### src/rtl/phase_sequencer.sv
`default_nettype none
// ============================================================================
// Module      : phase_sequencer
// Description : Four-phase enable sequencer (en_a arm, then exclusive
//               en_b -> en_c -> en_d phases) with a one-cycle done pulse.
// Revision    : 1.0 - initial release
// ============================================================================
module phase_sequencer #(
  parameter int unsigned START_DLY = 3,
  parameter int unsigned PHASE_LEN = 4,
  parameter int unsigned LEN_W     = 8
) (
  input  logic             clk,
  input  logic             rst,
  input  logic             start,
  input  logic             abort,
  input  logic [LEN_W-1:0] cfg_len,
  output logic             en_a,
  output logic             en_b,
  output logic             en_c,
  output logic             en_d,
  output logic             busy,
  output logic             done
);

  typedef enum logic [2:0] {
    IDLE = 3'd0,
    ARM  = 3'd1,
    PH_B = 3'd2,
    PH_C = 3'd3,
    PH_D = 3'd4
  } state_t;

  localparam logic [LEN_W-1:0] C_START_DLY = LEN_W'(START_DLY);
  localparam logic [LEN_W-1:0] C_PHASE_LEN = LEN_W'(PHASE_LEN);
  localparam logic [LEN_W-1:0] C_ONE       = LEN_W'(1);

  state_t           r_state;
  state_t           w_state_nxt;
  logic [LEN_W-1:0] r_cnt;
  logic [LEN_W-1:0] w_cnt_nxt;
  logic [LEN_W-1:0] r_len;
  logic [LEN_W-1:0] w_len_nxt;
  logic             w_done_nxt;
  logic             w_last;

  // Counter holds the remaining edges of the current state; the state ends
  // on the edge where it reads 1, so it never reaches zero or wraps.
  assign w_last = (r_cnt <= C_ONE);

  always_comb begin
    w_state_nxt = r_state;
    w_cnt_nxt   = r_cnt;
    w_len_nxt   = r_len;
    w_done_nxt  = 1'b0;
    case (r_state)
      IDLE: begin
        if (start && !abort) begin
          w_len_nxt   = (cfg_len == '0) ? C_PHASE_LEN : cfg_len;
          w_cnt_nxt   = C_START_DLY;
          w_state_nxt = ARM;
        end
      end
      ARM, PH_B, PH_C: begin
        if (w_last) begin
          w_cnt_nxt   = r_len;
          w_state_nxt = (r_state == ARM)  ? PH_B :
                        (r_state == PH_B) ? PH_C : PH_D;
        end else begin
          w_cnt_nxt = r_cnt - C_ONE;
        end
      end
      PH_D: begin
        if (w_last) begin
          w_cnt_nxt   = '0;
          w_done_nxt  = 1'b1;
          w_state_nxt = IDLE;
        end else begin
          w_cnt_nxt = r_cnt - C_ONE;
        end
      end
      default: begin
        w_cnt_nxt   = '0;
        w_state_nxt = IDLE;
      end
    endcase
    // Abort overrides any in-flight transition, including the final one.
    if (abort && (r_state != IDLE)) begin
      w_state_nxt = IDLE;
      w_cnt_nxt   = '0;
      w_done_nxt  = 1'b0;
    end
  end

  always_ff @(posedge clk) begin
    if (rst) begin
      r_state <= IDLE;
      r_cnt   <= '0;
      r_len   <= '0;
      en_a    <= 1'b0;
      en_b    <= 1'b0;
      en_c    <= 1'b0;
      en_d    <= 1'b0;
      busy    <= 1'b0;
      done    <= 1'b0;
    end else begin
      r_state <= w_state_nxt;
      r_cnt   <= w_cnt_nxt;
      r_len   <= w_len_nxt;
      en_a    <= (w_state_nxt != IDLE);
      en_b    <= (w_state_nxt == PH_B);
      en_c    <= (w_state_nxt == PH_C);
      en_d    <= (w_state_nxt == PH_D);
      busy    <= (w_state_nxt != IDLE);
      done    <= w_done_nxt;
    end
  end

endmodule
`default_nettype wire

### config.mk
export PLATFORM = asap7
export DESIGN_NAME = phase_sequencer
export DESIGN_NICKNAME = d
export VERILOG_FILES = /design/src/rtl/phase_sequencer.sv
export SDC_FILE = /design/constraint.sdc
export NUM_CORES = 1
export LEC_CHECK = 0
export ABC_AREA = 0
export BUFFER_PORTS_ARGS = -buffer_cell BUFx2_ASAP7_75t_R
export CAP_MARGIN = 5
export CORE_MARGIN = 1
export CORE_UTILIZATION = 45
export CORNER = BC
export CTS_CLUSTER_SIZE = 10
export DETAILED_ROUTE_END_ITERATION = 12
export HOLD_SLACK_MARGIN = 15.0
export PLACE_DENSITY_LB_ADDON = 0.2
export SLEW_MARGIN = 20
export SYNTH_ARGS = -nofsm -noshare
export SYNTH_HDL_FRONTEND = slang
export SYNTH_SLANG_ARGS = --single-unit
export TNS_END_PERCENT = 50
### constraint.sdc
# times in ps, capacitances in fF
create_clock -name clk -period 189 [get_ports clk]
set_input_delay 37.8 -clock clk [delete_from_list [all_inputs] [get_ports clk]]
set_output_delay 37.8 -clock clk [all_outputs]
set_load 3 [all_outputs]
Word-level counts from Yosys, hierarchy flattened
Index checks and enable logic that the tools add are counted.
{"block": "word_totals", "out_inout_bits": 6, "rom_bits": 0, "ramBits": 0, "input_bits": 12, "n_memories": 0, "latch_bits": 0, "reg_bits": 24}
{"block": "op_classes", "n_mux": 13, "reduce_logical": 11, "add_sub_neg": 1, "eq_ne": 8, "div": 0, "n_shift": 0, "magnitude_cmp": 1, "bitwise": 1, "mul": 0}
{"operator": "$mux 8", "n": 4}
{"operator": "$pmux 8 s3", "n": 1}
{"operator": "$mux 3", "n": 6}
{"operator": "$eq 3x2->1 const B", "n": 4}
{"operator": "$pmux 3 s3", "n": 1}
{"operator": "$le 8x1->1 const B", "n": 1}
{"operator": "$logic_not 8->1", "n": 1}
{"operator": "$sub 8x1->8 const B", "n": 1}
{"operator": "$eq 3x3->1 const B", "n": 2}
{"operator": "$reduce_bool 3->1", "n": 2}
{"operator": "$reduce_or 3->1", "n": 2}
{"operator": "$eq 3x1->1 const B", "n": 1}
{"operator": "$logic_not 3->1", "n": 1}
{"operator": "$logic_and 1x1->1", "n": 2}
{"operator": "$ne 2x2->1 const B", "n": 1}
{"operator": "$reduce_and 2->1", "n": 1}
{"operator": "$reduce_or 2->1", "n": 1}
{"operator": "$logic_not 1->1", "n": 1}
{"operator": "$mux 1", "n": 1}
{"operator": "$not 1->1", "n": 1}

Logic depth before layout (Yosys ltp)
Gate-level depths: netlist of the first run.
{"block": "depth", "word_depth": 7, "ltp_mapped": 7, "mapped_depth_nobuf": 4}

Least setup slack after synthesis of the first run
Ideal clock, no wire load.
{"block": "synth_timing", "path_kind": "register to register", "startpoint": "register r_cnt[1]", "endpoint": "register r_cnt[6]", "required_time_ps": 173.8, "path_buffers": 1, "t_arrival_ps": 166.6, "slack_ps": 7.2, "stages_incl_launch_ff": 6, "cell_sequence": "DFFHQNx1 AND4x2 BUFx6f AND4x2 AO32x1 OA211x2"}
{"block": "synth_via", "elab_chain_cells": 3, "word_cells_on_any_way": 5, "classes_between": "add/sub (1); order compare (1); mux (3)"}
{"item": "start: declaration", "line_no": "40", "text": "logic [LEN_W-1:0] r_cnt;"}
{"item": "start signal: assignment", "line_no": "108", "text": "r_cnt <= w_cnt_nxt;"}
{"item": "$sub 8x1->8 / $le 8x1->1 (equally long branches)", "line_no": "70, 79, 49"}
{"item": "$mux 8 (on tied branches)", "line_no": "74, 65"}
{"item": "$pmux 8 s3 *", "line_no": "56", "text": "case (r_state)"}
Mark *: on every way between the ends. The rest lies on a longest branch, timed or not.
A chain may end at the register's enable or synchronous reset.

==> results of run 1 <==
Yosys cell counts:
cell / count / area (sq um)
AND5x1: 1 / 0.1166
BUFx3: 2 / 0.1750
AND5x2: 1 / 0.2916
BUFx5: 1 / 0.1166
BUFx2: 1 / 0.07290
AOI22x1: 1 / 0.1458
AND4x1: 3 / 0.3062
AOI211x1: 2 / 0.3499
AND3x2: 1 / 0.1021
OR4x1: 2 / 0.2041
AND3x1: 6 / 0.5249
OR3x1: 2 / 0.1750
OA211x2: 10 / 1.166
OA21x2: 8 / 0.8165
AO21x1: 6 / 0.5249
OR5x1: 1 / 0.1166
NAND2x1: 9 / 0.7873
AO22x1: 1 / 0.1312
AO32x2: 2 / 0.2624
AOI21x1: 2 / 0.2333
AND4x2: 4 / 0.4666
OAI21x1: 2 / 0.2333
AO211x2: 1 / 0.2333
XNOR2x2: 5 / 0.8019
BUFx4f: 2 / 0.2333
NAND3x1: 2 / 0.3208
XOR2x2: 1 / 0.1604
DFFHQNx1: 23 / 6.707
NAND2x2: 1 / 0.1458
NOR2x1: 4 / 0.3499
OR2x2: 1 / 0.08748
AND2x2: 3 / 0.2624
BUFx6f: 5 / 0.7290
AO32x1: 5 / 0.5832
AO221x1: 2 / 0.2916
INVx1: 26 / 1.137
worst max-delay path, cell delays in order (launching register included):
cell,delay [ps]
DFFHQNx1,50
BUFx3,26
INVx1,12
BUFx2,18
area by class of cell:
type,instances,area [sq um]
timing repair buffer,30,2.420
clock buffer,4,0.4520
sequential,23,6.707
tap,46,1.341
inverter,26,1.137
fill,230,17.99
multi-input combinational,89,10.19
metal layers:
layer / vias up / wire [um] / GRT usage
M1: 568 / - / -
M2: 749 / 129 / 0.1325
M3: 71 / 164 / 0.1136
M4: 9 / 36 / 0.02247
M5: 0 / 7 / 0.01489
M6: 0 / 0 / 0
M7: - / 0 / 0
sequential cells by signal, indices dropped and copies added (netlist names):
register  cells
r_state       3
en_b          1
r_cnt         8
r_len         8
done          1
busy          1
en_c          1
per-stage QoR:
stage | total power [W] | hold slack, ps
after global routing | 0.0005112 | 17.76
after floorplan | 0.0003689 | 33.06
after global placement | 0.0003853 | 40.37
after detailed placement | 0.0003861 | 41.84
after CTS | 0.0004990 | 18.10
final | 0.0004972 | 18.88
logic make-up (layout without fill, tap and decap cells):
family / count (synthesis) / in the layout / synth area share
flops: 23 / 23 / 0.3464
xor+xnor: 6 / 6 / 0.04970
simple gates: 41 / 41 / 0.2199
buf+inv: 37 / 60 / 0.1273
compound gates: 42 / 42 / 0.2568
power by group through the flow:
stage / clock (W) / sequential (W) / combinational, W
after global routing: 0.000123 / 0.000211 / 0.000177
after global placement: 0 / 0.000218 / 0.000168
final: 0.000116 / 0.000210 / 0.000170
after detailed placement: 0 / 0.000218 / 0.000169
after floorplan: 0 / 0.000219 / 0.000150
after CTS: 0.000119 / 0.000210 / 0.000170
worst paths after layout:
check,from,end,slack [ps]
max,r_state[2]$_SDFF_PP0_,en_d,7
min,cfg_len[0],r_len[0]$_SDFFE_PP0P_,19
max reg2reg,r_cnt[3]$_SDFFE_PP0P_,done$_SDFF_PP0_,19
min reg2reg,r_len[2]$_SDFFE_PP0P_,r_len[2]$_SDFFE_PP0P_,43
==> impl_metrics.ini, run 1 <==
[clock_tree]
clock_latency_ps = 36
cts-htree-levels = 1
cts_buffers = 3
cts.sinks = 23
hold_buffers = 1
cts_root_buffer = BUFx2
post_cts_resized = 0
clk_pin_slew_ps = 31
postCtsSetupRepairBufs = 0
clockBufferDepth = 2
cts_tree = done

[floorplan]
fp.dieH_um = 8.559
top_level_ports = 18
rows = 23
die_w_um = 8.559
start_util = 0.4812
core-area_sq_um = 40.24
die_area_sq_um = 73.26

[sta]
slew_viol_final = 0
period_needed_ps = 181.7
worst_slack_ps = 7.299
maxClockFrequency_ghz = 5.504
worstMarginPinSlew_ps = 51.06
setup_violations = 0
rsz0062_at_grt = no
slew_headroom = 0.8404
timing.final.crit_share = 0.9614
finalHoldViolCount = 0
setup_tns_ps = 0
clock-skew-final_ps = 3.126

[global_route]
grt_pass1_vias = 1285
overflow = 0
grt_max_degree = 17
grt_usage = 0.05843
grt_pass1_wl_um = 571

[job]
cap_violations = 0

[setup_path]
crit_path_max_fanout = 9
crit_required_ps = 151
path_class = flop to primary output
arrival_ps = 144
worstRegToRegCells = 4
crit_path_end_kind = primary output
crit_path_start_kind = flop

[synthesis]
postSynthCellCount = 149
synth_seq_cells = 23
ys_warn_count = 1
seq_area_frac_synth = 0.3464
synth_area_sq_um = 19.36
syn_nets = 161
postSynthAreaPerCell_sq_um = 0.1299
synth_cell_types = 36

[run_status]
status = finished, final reports clean

[worst_hold_path]
min_path_type = primary input to flop
hold_path_depth = 2

[drt]
wirelength_um = 337
firstDrtPassIters = 4
drc = 0
wl_per_cell_um = 1.546
vias = 1397
drt-initial-drc-count = 35
via_per_inst = 6.408
postRouteAntennaNets = 0

[final_layout]
final_cells = 218
diodes = 0
finalInstanceArea_sq_um = 22.25
layout-drive-gt1-share = 0.4186
final_cell_mix = INVx1 (26), DFFHQNx1 (23), BUFx2 (21), BUFx3 (11), OA211x2 (10)
fin_nets = 185
final_util = 0.5529
areaGrowthSynthToFinish_pct = 14.91
final_common_cell = INVx1

[pwr]
p_int_w = 0.0003435
p_leak_nw = 14.26
power_density_mw_per_mm2 = 22350
pwr-share-comb = 0.343
clock_power_share = 0.234
p_sw_frac = 0.3091
seq_power_share = 0.423
switching_power_w = 0.0001537
peakVddDrop_mv = 5.743

[placed_design]
gp_congestion = 0.4911
dp_hpwl_um = 260.6
io_buffer_count = 17
placed_cell_area_sq_um = 21.72
dp.cells = 213
dp_slack_ps = 19.85
Power figures use the tool's default switching activity.
==> inputs of run 2 (changes only) <==
clock period = 175 ps   (was 189 ps; I/O delays follow)
==> run 2 against run 1 <==
  * Die area unchanged
  * Via count shrank 0.57%
  * Register-to-register slack worse by 11 ps
==> impl_metrics.ini, run 2 (synthesis gave the netlist of run 1 again) <==
[run_status]
status = finished, final reports clean

[final_layout]
final_cell_mix = INVx1 (26), BUFx2 (22), DFFHQNx1 (21), BUFx3 (15), OA211x2 (10)
final_common_cell = INVx1
fin_nets = 190
areaGrowthSynthToFinish_pct = 16.79
fillers = 199
final_cells = 223
diodes = 0
biggestRegsByFlops = r_cnt (8), r_len (8), r_state (3)
layout-drive-gt1-share = 0.4463
multiInputGateArea_sq_um = 10.19
register_area_sq_um = 6.736

[drt]
m2_length_um = 138
wl_per_cell_um = 1.493
drt-initial-drc-count = 37
wl_m4_um = 26
via_per_inst = 6.229
postRouteAntennaNets = 0
firstDrtPassIters = 4
vias = 1389
drc = 0
dr_wl_m3_um = 163
wirelength_um = 333

[pwr]
pwr-share-comb = 0.373
p_leak_nw = 14.89
power_density_mw_per_mm2 = 22510
p_int_w = 0.0003444
seq_power_share = 0.447
p_sw_frac = 0.3233
clock_power_share = 0.181
peakVddDrop_mv = 7.274
switching_power_w = 0.0001646

[placed_design]
io_buffer_count = 17
dp.cells = 217
dp_hpwl_um = 263.6
gp_congestion = 0.4905
dp_slack_ps = 11.80

[sta]
worstMarginPinSlew_ps = 51.49
maxClockFrequency_ghz = 5.966
period_needed_ps = 167.6
clock-skew-final_ps = 3.101
rsz0062_at_grt = no
slew_viol_final = 0
setup_tns_ps = 0
timing.final.crit_share = 0.9578
setup_violations = 0
worst_slack_ps = 7.386
finalHoldViolCount = 0
slew_headroom = 0.8391

[clock_tree]
cts_buffers = 3
cts-htree-levels = 1
clk_pin_slew_ps = 29
cts_tree = done
clockBufferDepth = 2
cts.sinks = 23
cts_root_buffer = BUFx2
clock_latency_ps = 36

[setup_path]
worstRegToRegCells = 5
cp_slowest_stage_delay_ps = 49
path_class = flop to primary output
worstReg2RegStart = r_state[2]$_SDFF_PP0_
crit_path_end_kind = primary output
arrival_ps = 133
crit_family = flip-flops
rr_endpoint = r_cnt[0]$_SDFFE_PP0P_
crit_slowest_cell = DFFHQNx2
crit_buf_inv = 3
crit_chain = BUFx6f -> INVx1 -> BUFx2
crit_required_ps = 140
reg2reg_setup_slack_ps = 8
crit_path_max_fanout = 8
crit_path_start_kind = flop

[worst_hold_path]
min_path_type = primary input to flop
hold_path_depth = 3
hp-start = abort
min_delay_worst_endpoint = done$_SDFF_PP0_

[global_route]
grt_usage = 0.05815
grt_pass1_vias = 1345
grt_pass1_wl_um = 580
grt_max_degree = 16
overflow = 0

[floorplan]
core-area_sq_um = 40.24
fp.dieH_um = 8.559
die_area_sq_um = 73.26
die_w_um = 8.559
start_util = 0.4812
top_level_ports = 18
rows = 23

[job]
cap_violations = 0
run 2: power by group through the flow:
| stage | Sequential [W] | Combinational (W) | Clock, W |
|---|---|---|---|
| after floorplan | 0.000237 | 0.000162 | 0 |
| after global placement | 0.000235 | 0.000187 | 0 |
| after detailed placement | 0.000235 | 0.000188 | 0 |
| after CTS | 0.000228 | 0.000189 | 0.0000929 |
| after global routing | 0.000228 | 0.000197 | 0.0000985 |
| final | 0.000227 | 0.000190 | 0.0000920 |
run 2: worst reg2reg max path, delay by kind of cell (launching register included):
family          cells  stage delay [ps]
buf+inv             1               18
flops               1               48
compound gates      2               47
simple gates        2               46
run 2: worst max-delay path by stage:
stage	from	to	slack, ps	cells past startpoint
6_report	r_state[2]$_SDFF_PP0_	en_d	7	3
5_1_grt	r_state[2]$_SDFF_PP0_	en_d	2	3
4_1_cts	r_state[2]$_SDFF_PP0_	en_d	4	3
3_5_place_dp	r_state[0]$_SDFF_PP0_	r_cnt[6]$_SDFFE_PP0P_	12	4
3_3_place_gp	r_cnt[2]$_SDFFE_PP0P_	busy$_SDFF_PP0_	11	5
2_1_floorplan	r_cnt[6]$_SDFFE_PP0P_	r_cnt[6]$_SDFFE_PP0P_	0.4	5
run 2: layout make-up:
class	count	share of cell area
multi-input cells	89	0.4507
well taps	46	0.05932
repair buffers	35	0.1289
inverters	26	0.05029
clock buffers	4	0.01289
flip-flops and latches	23	0.2979
run 2: repair_timing:
action	in CTS	in global routing
hold buffers	1	0
pin swaps	0	0
resized for setup	1	2
setup endpoints to repair	1	1
cloned	0	0
setup buffers	1	0
hold endpoints to repair	1	0
run 2: per-stage QoR:
step	power, W	util	instance area, sq um	hold slack, ps
final	0.0005090	0.5620	22.61	16.93
after global routing	0.0005240	0.5620	22.61	16.70
after CTS	0.0005094	0.5605	22.56	17.05
after detailed placement	0.0004230	0.5489	22.09	41.60
after global placement	0.0004222	0.5489	22.09	40.91
after floorplan	0.0003990	-	19.38	30.26
run 2: metal layers:
metal | global-route usage | part of all wire
M2 | 0.1296 | 0.41
M3 | 0.1191 | 0.49
M4 | 0.01973 | 0.078
M5 | 0.01203 | 0.012
M6 | 0 | 0
M7 | 0 | 0
==> inputs of run 3 (changes only) <==
CORE_UTILIZATION = 50   (was 45)
==> run 3 against run 2 <==
  * Global-route usage up 0.79 points
  * Highest routed layer unchanged
  * Largest power group unchanged
  * Core utilization up 5.8 points
  * Critical endpoint unchanged
  * Clock power is 2% higher
  * Register-to-register slack better by 3 ps
  * Wire length rose by 1.5%
==> impl_metrics.ini, run 3 (synthesis gave the netlist of run 1 again) <==
[sta]
setup_violations = 0
clock-skew-final_ps = 3.375
rsz0062_at_grt = no
worstMarginPinSlew_ps = 48.91
whs_ps = 16.42
slew_headroom = 0.8472
slew_viol_final = 0
timing.final.crit_share = 0.9712
finalHoldViolCount = 0
maxClockFrequency_ghz = 5.883
period_needed_ps = 170.0
setup_tns_ps = 0

[pwr]
seq_power_share = 0.444
peakVddDrop_mv = 5.994
clock_power_share = 0.183
switching_power_w = 0.0001661
p_int_w = 0.0003456
power_density_mw_per_mm2 = 22590
p_sw_frac = 0.3246
pwr-share-comb = 0.373
p_leak_nw = 14.84

[setup_path]
crit_path_max_fanout = 8
worstRegToRegCells = 4
worstReg2RegStart = r_cnt[2]$_SDFFE_PP0P_
crit_chain = BUFx3 -> INVx1 -> BUFx2
crit_path_end_kind = primary output
path_class = flop to primary output
startpoint = r_state[2]$_SDFF_PP0_
cp_slowest_stage_delay_ps = 46
crit_path_start_kind = flop
arrival_ps = 135
crit_required_ps = 140
crit_slowest_cell = DFFHQNx2

[floorplan]
die_w_um = 8.222
core-area_sq_um = 36.57
top_level_ports = 18
die_area_sq_um = 67.60
start_util = 0.5295
fp.dieH_um = 8.222
rows = 22

[worst_hold_path]
hold_path_depth = 3
hp-start = abort
min_path_type = primary input to flop

[final_layout]
fin_nets = 192
multiInputGateArea_sq_um = 10.19
diodes = 0
final_cells = 223
finalInstanceArea_sq_um = 22.66
layout-drive-gt1-share = 0.4525
areaGrowthSynthToFinish_pct = 17.02
fillers = 188
biggestRegsByFlops = r_cnt (8), r_len (8), r_state (3)
register_area_sq_um = 6.736
final_common_cell = INVx1
final_cell_mix = INVx1 (26), BUFx2 (23), DFFHQNx1 (21), BUFx3 (17), OA211x2 (10)

[drt]
drt-initial-drc-count = 30
drc = 0
via_per_inst = 6.332
firstDrtPassIters = 2
postRouteAntennaNets = 0
vias = 1412
wl_per_cell_um = 1.516
wirelength_um = 338

[job]
cap_violations = 0

[global_route]
grt_max_degree = 16
grt_usage = 0.06605
overflow = 0
grt_pass1_vias = 1318
grt_pass1_wl_um = 571

[clock_tree]
cts_tree = done
clock_latency_ps = 37
cts_buffers = 3
cts.sinks = 23
cts_root_buffer = BUFx2
clk_pin_slew_ps = 29
cts-htree-levels = 1
clockBufferDepth = 2

[placed_design]
dp_hpwl_um = 264.4
placed_cell_area_sq_um = 22.12
gp_congestion = 0.5164
dp.cells = 216
io_buffer_count = 17

[run_status]
status = finished, final reports clean
-- run 3: path summary, 6_finish.rpt --
kind / to / slack [ps]
worst max-delay path: en_d / 5
worst min-delay path: done$_SDFF_PP0_ / 16
worst max register to register: r_cnt[6]$_SDFFE_PP0P_ / 11
worst min register to register: r_len[2]$_SDFFE_PP0P_ / 43
-- run 3: critical path: cells and delay by family (launching register included) --
kind                   cells  cell delay [ps]
buffers and inverters      3               51
DFF                        1               46
-- run 3: power groups by stage --
stage | registers (W) | clock network [W] | logic [W]
after global placement | 0.000235 | 0 | 0.000187
after CTS | 0.000228 | 0.0000941 | 0.000190
after floorplan | 0.000237 | 0 | 0.000162
final | 0.000227 | 0.0000937 | 0.000191
after global routing | 0.000228 | 0.0000988 | 0.000198
after detailed placement | 0.000235 | 0 | 0.000188
-- run 3: cell type report --
cell class                      count  share of cell area
Multi-Input combinational cell     89              0.4498
Timing Repair Buffer               37              0.1332
Inverter                           26             0.05019
Clock buffer                        4             0.01287
Sequential cell                    23              0.2973
Tap cell                           44             0.05663
-- run 3: layer usage --
metal	routed length (um)	GRT usage	share of wire	up-vias
M7	0	0	0	-
M5	9	0.02448	0.027	0
M2	138	0.1480	0.41	743
M3	158	0.1287	0.47	77
M4	32	0.02211	0.095	10
M6	0	0	0	0
M1	-	-	-	582
-- run 3: timing repair --
item,in CTS,in global routing
endpoints found under the hold margin,1,1
endpoints found under the setup margin,1,0
gates resized for setup,1,0
hold buffers,1,1
setup buffers,1,0
-- run 3: metrics by stage --
stage | total power, W | utilization | setup WS [ps]
4_1_cts | 0.0005114 | 0.6176 | 5.344
3_3_place_gp | 0.0004222 | 0.6049 | 11.35
6_report | 0.0005118 | 0.6196 | 5.031
3_5_place_dp | 0.0004234 | 0.6049 | 10.08
5_1_grt | 0.0005251 | 0.6196 | 0.8965
2_1_floorplan | 0.0003990 | - | 0.3774
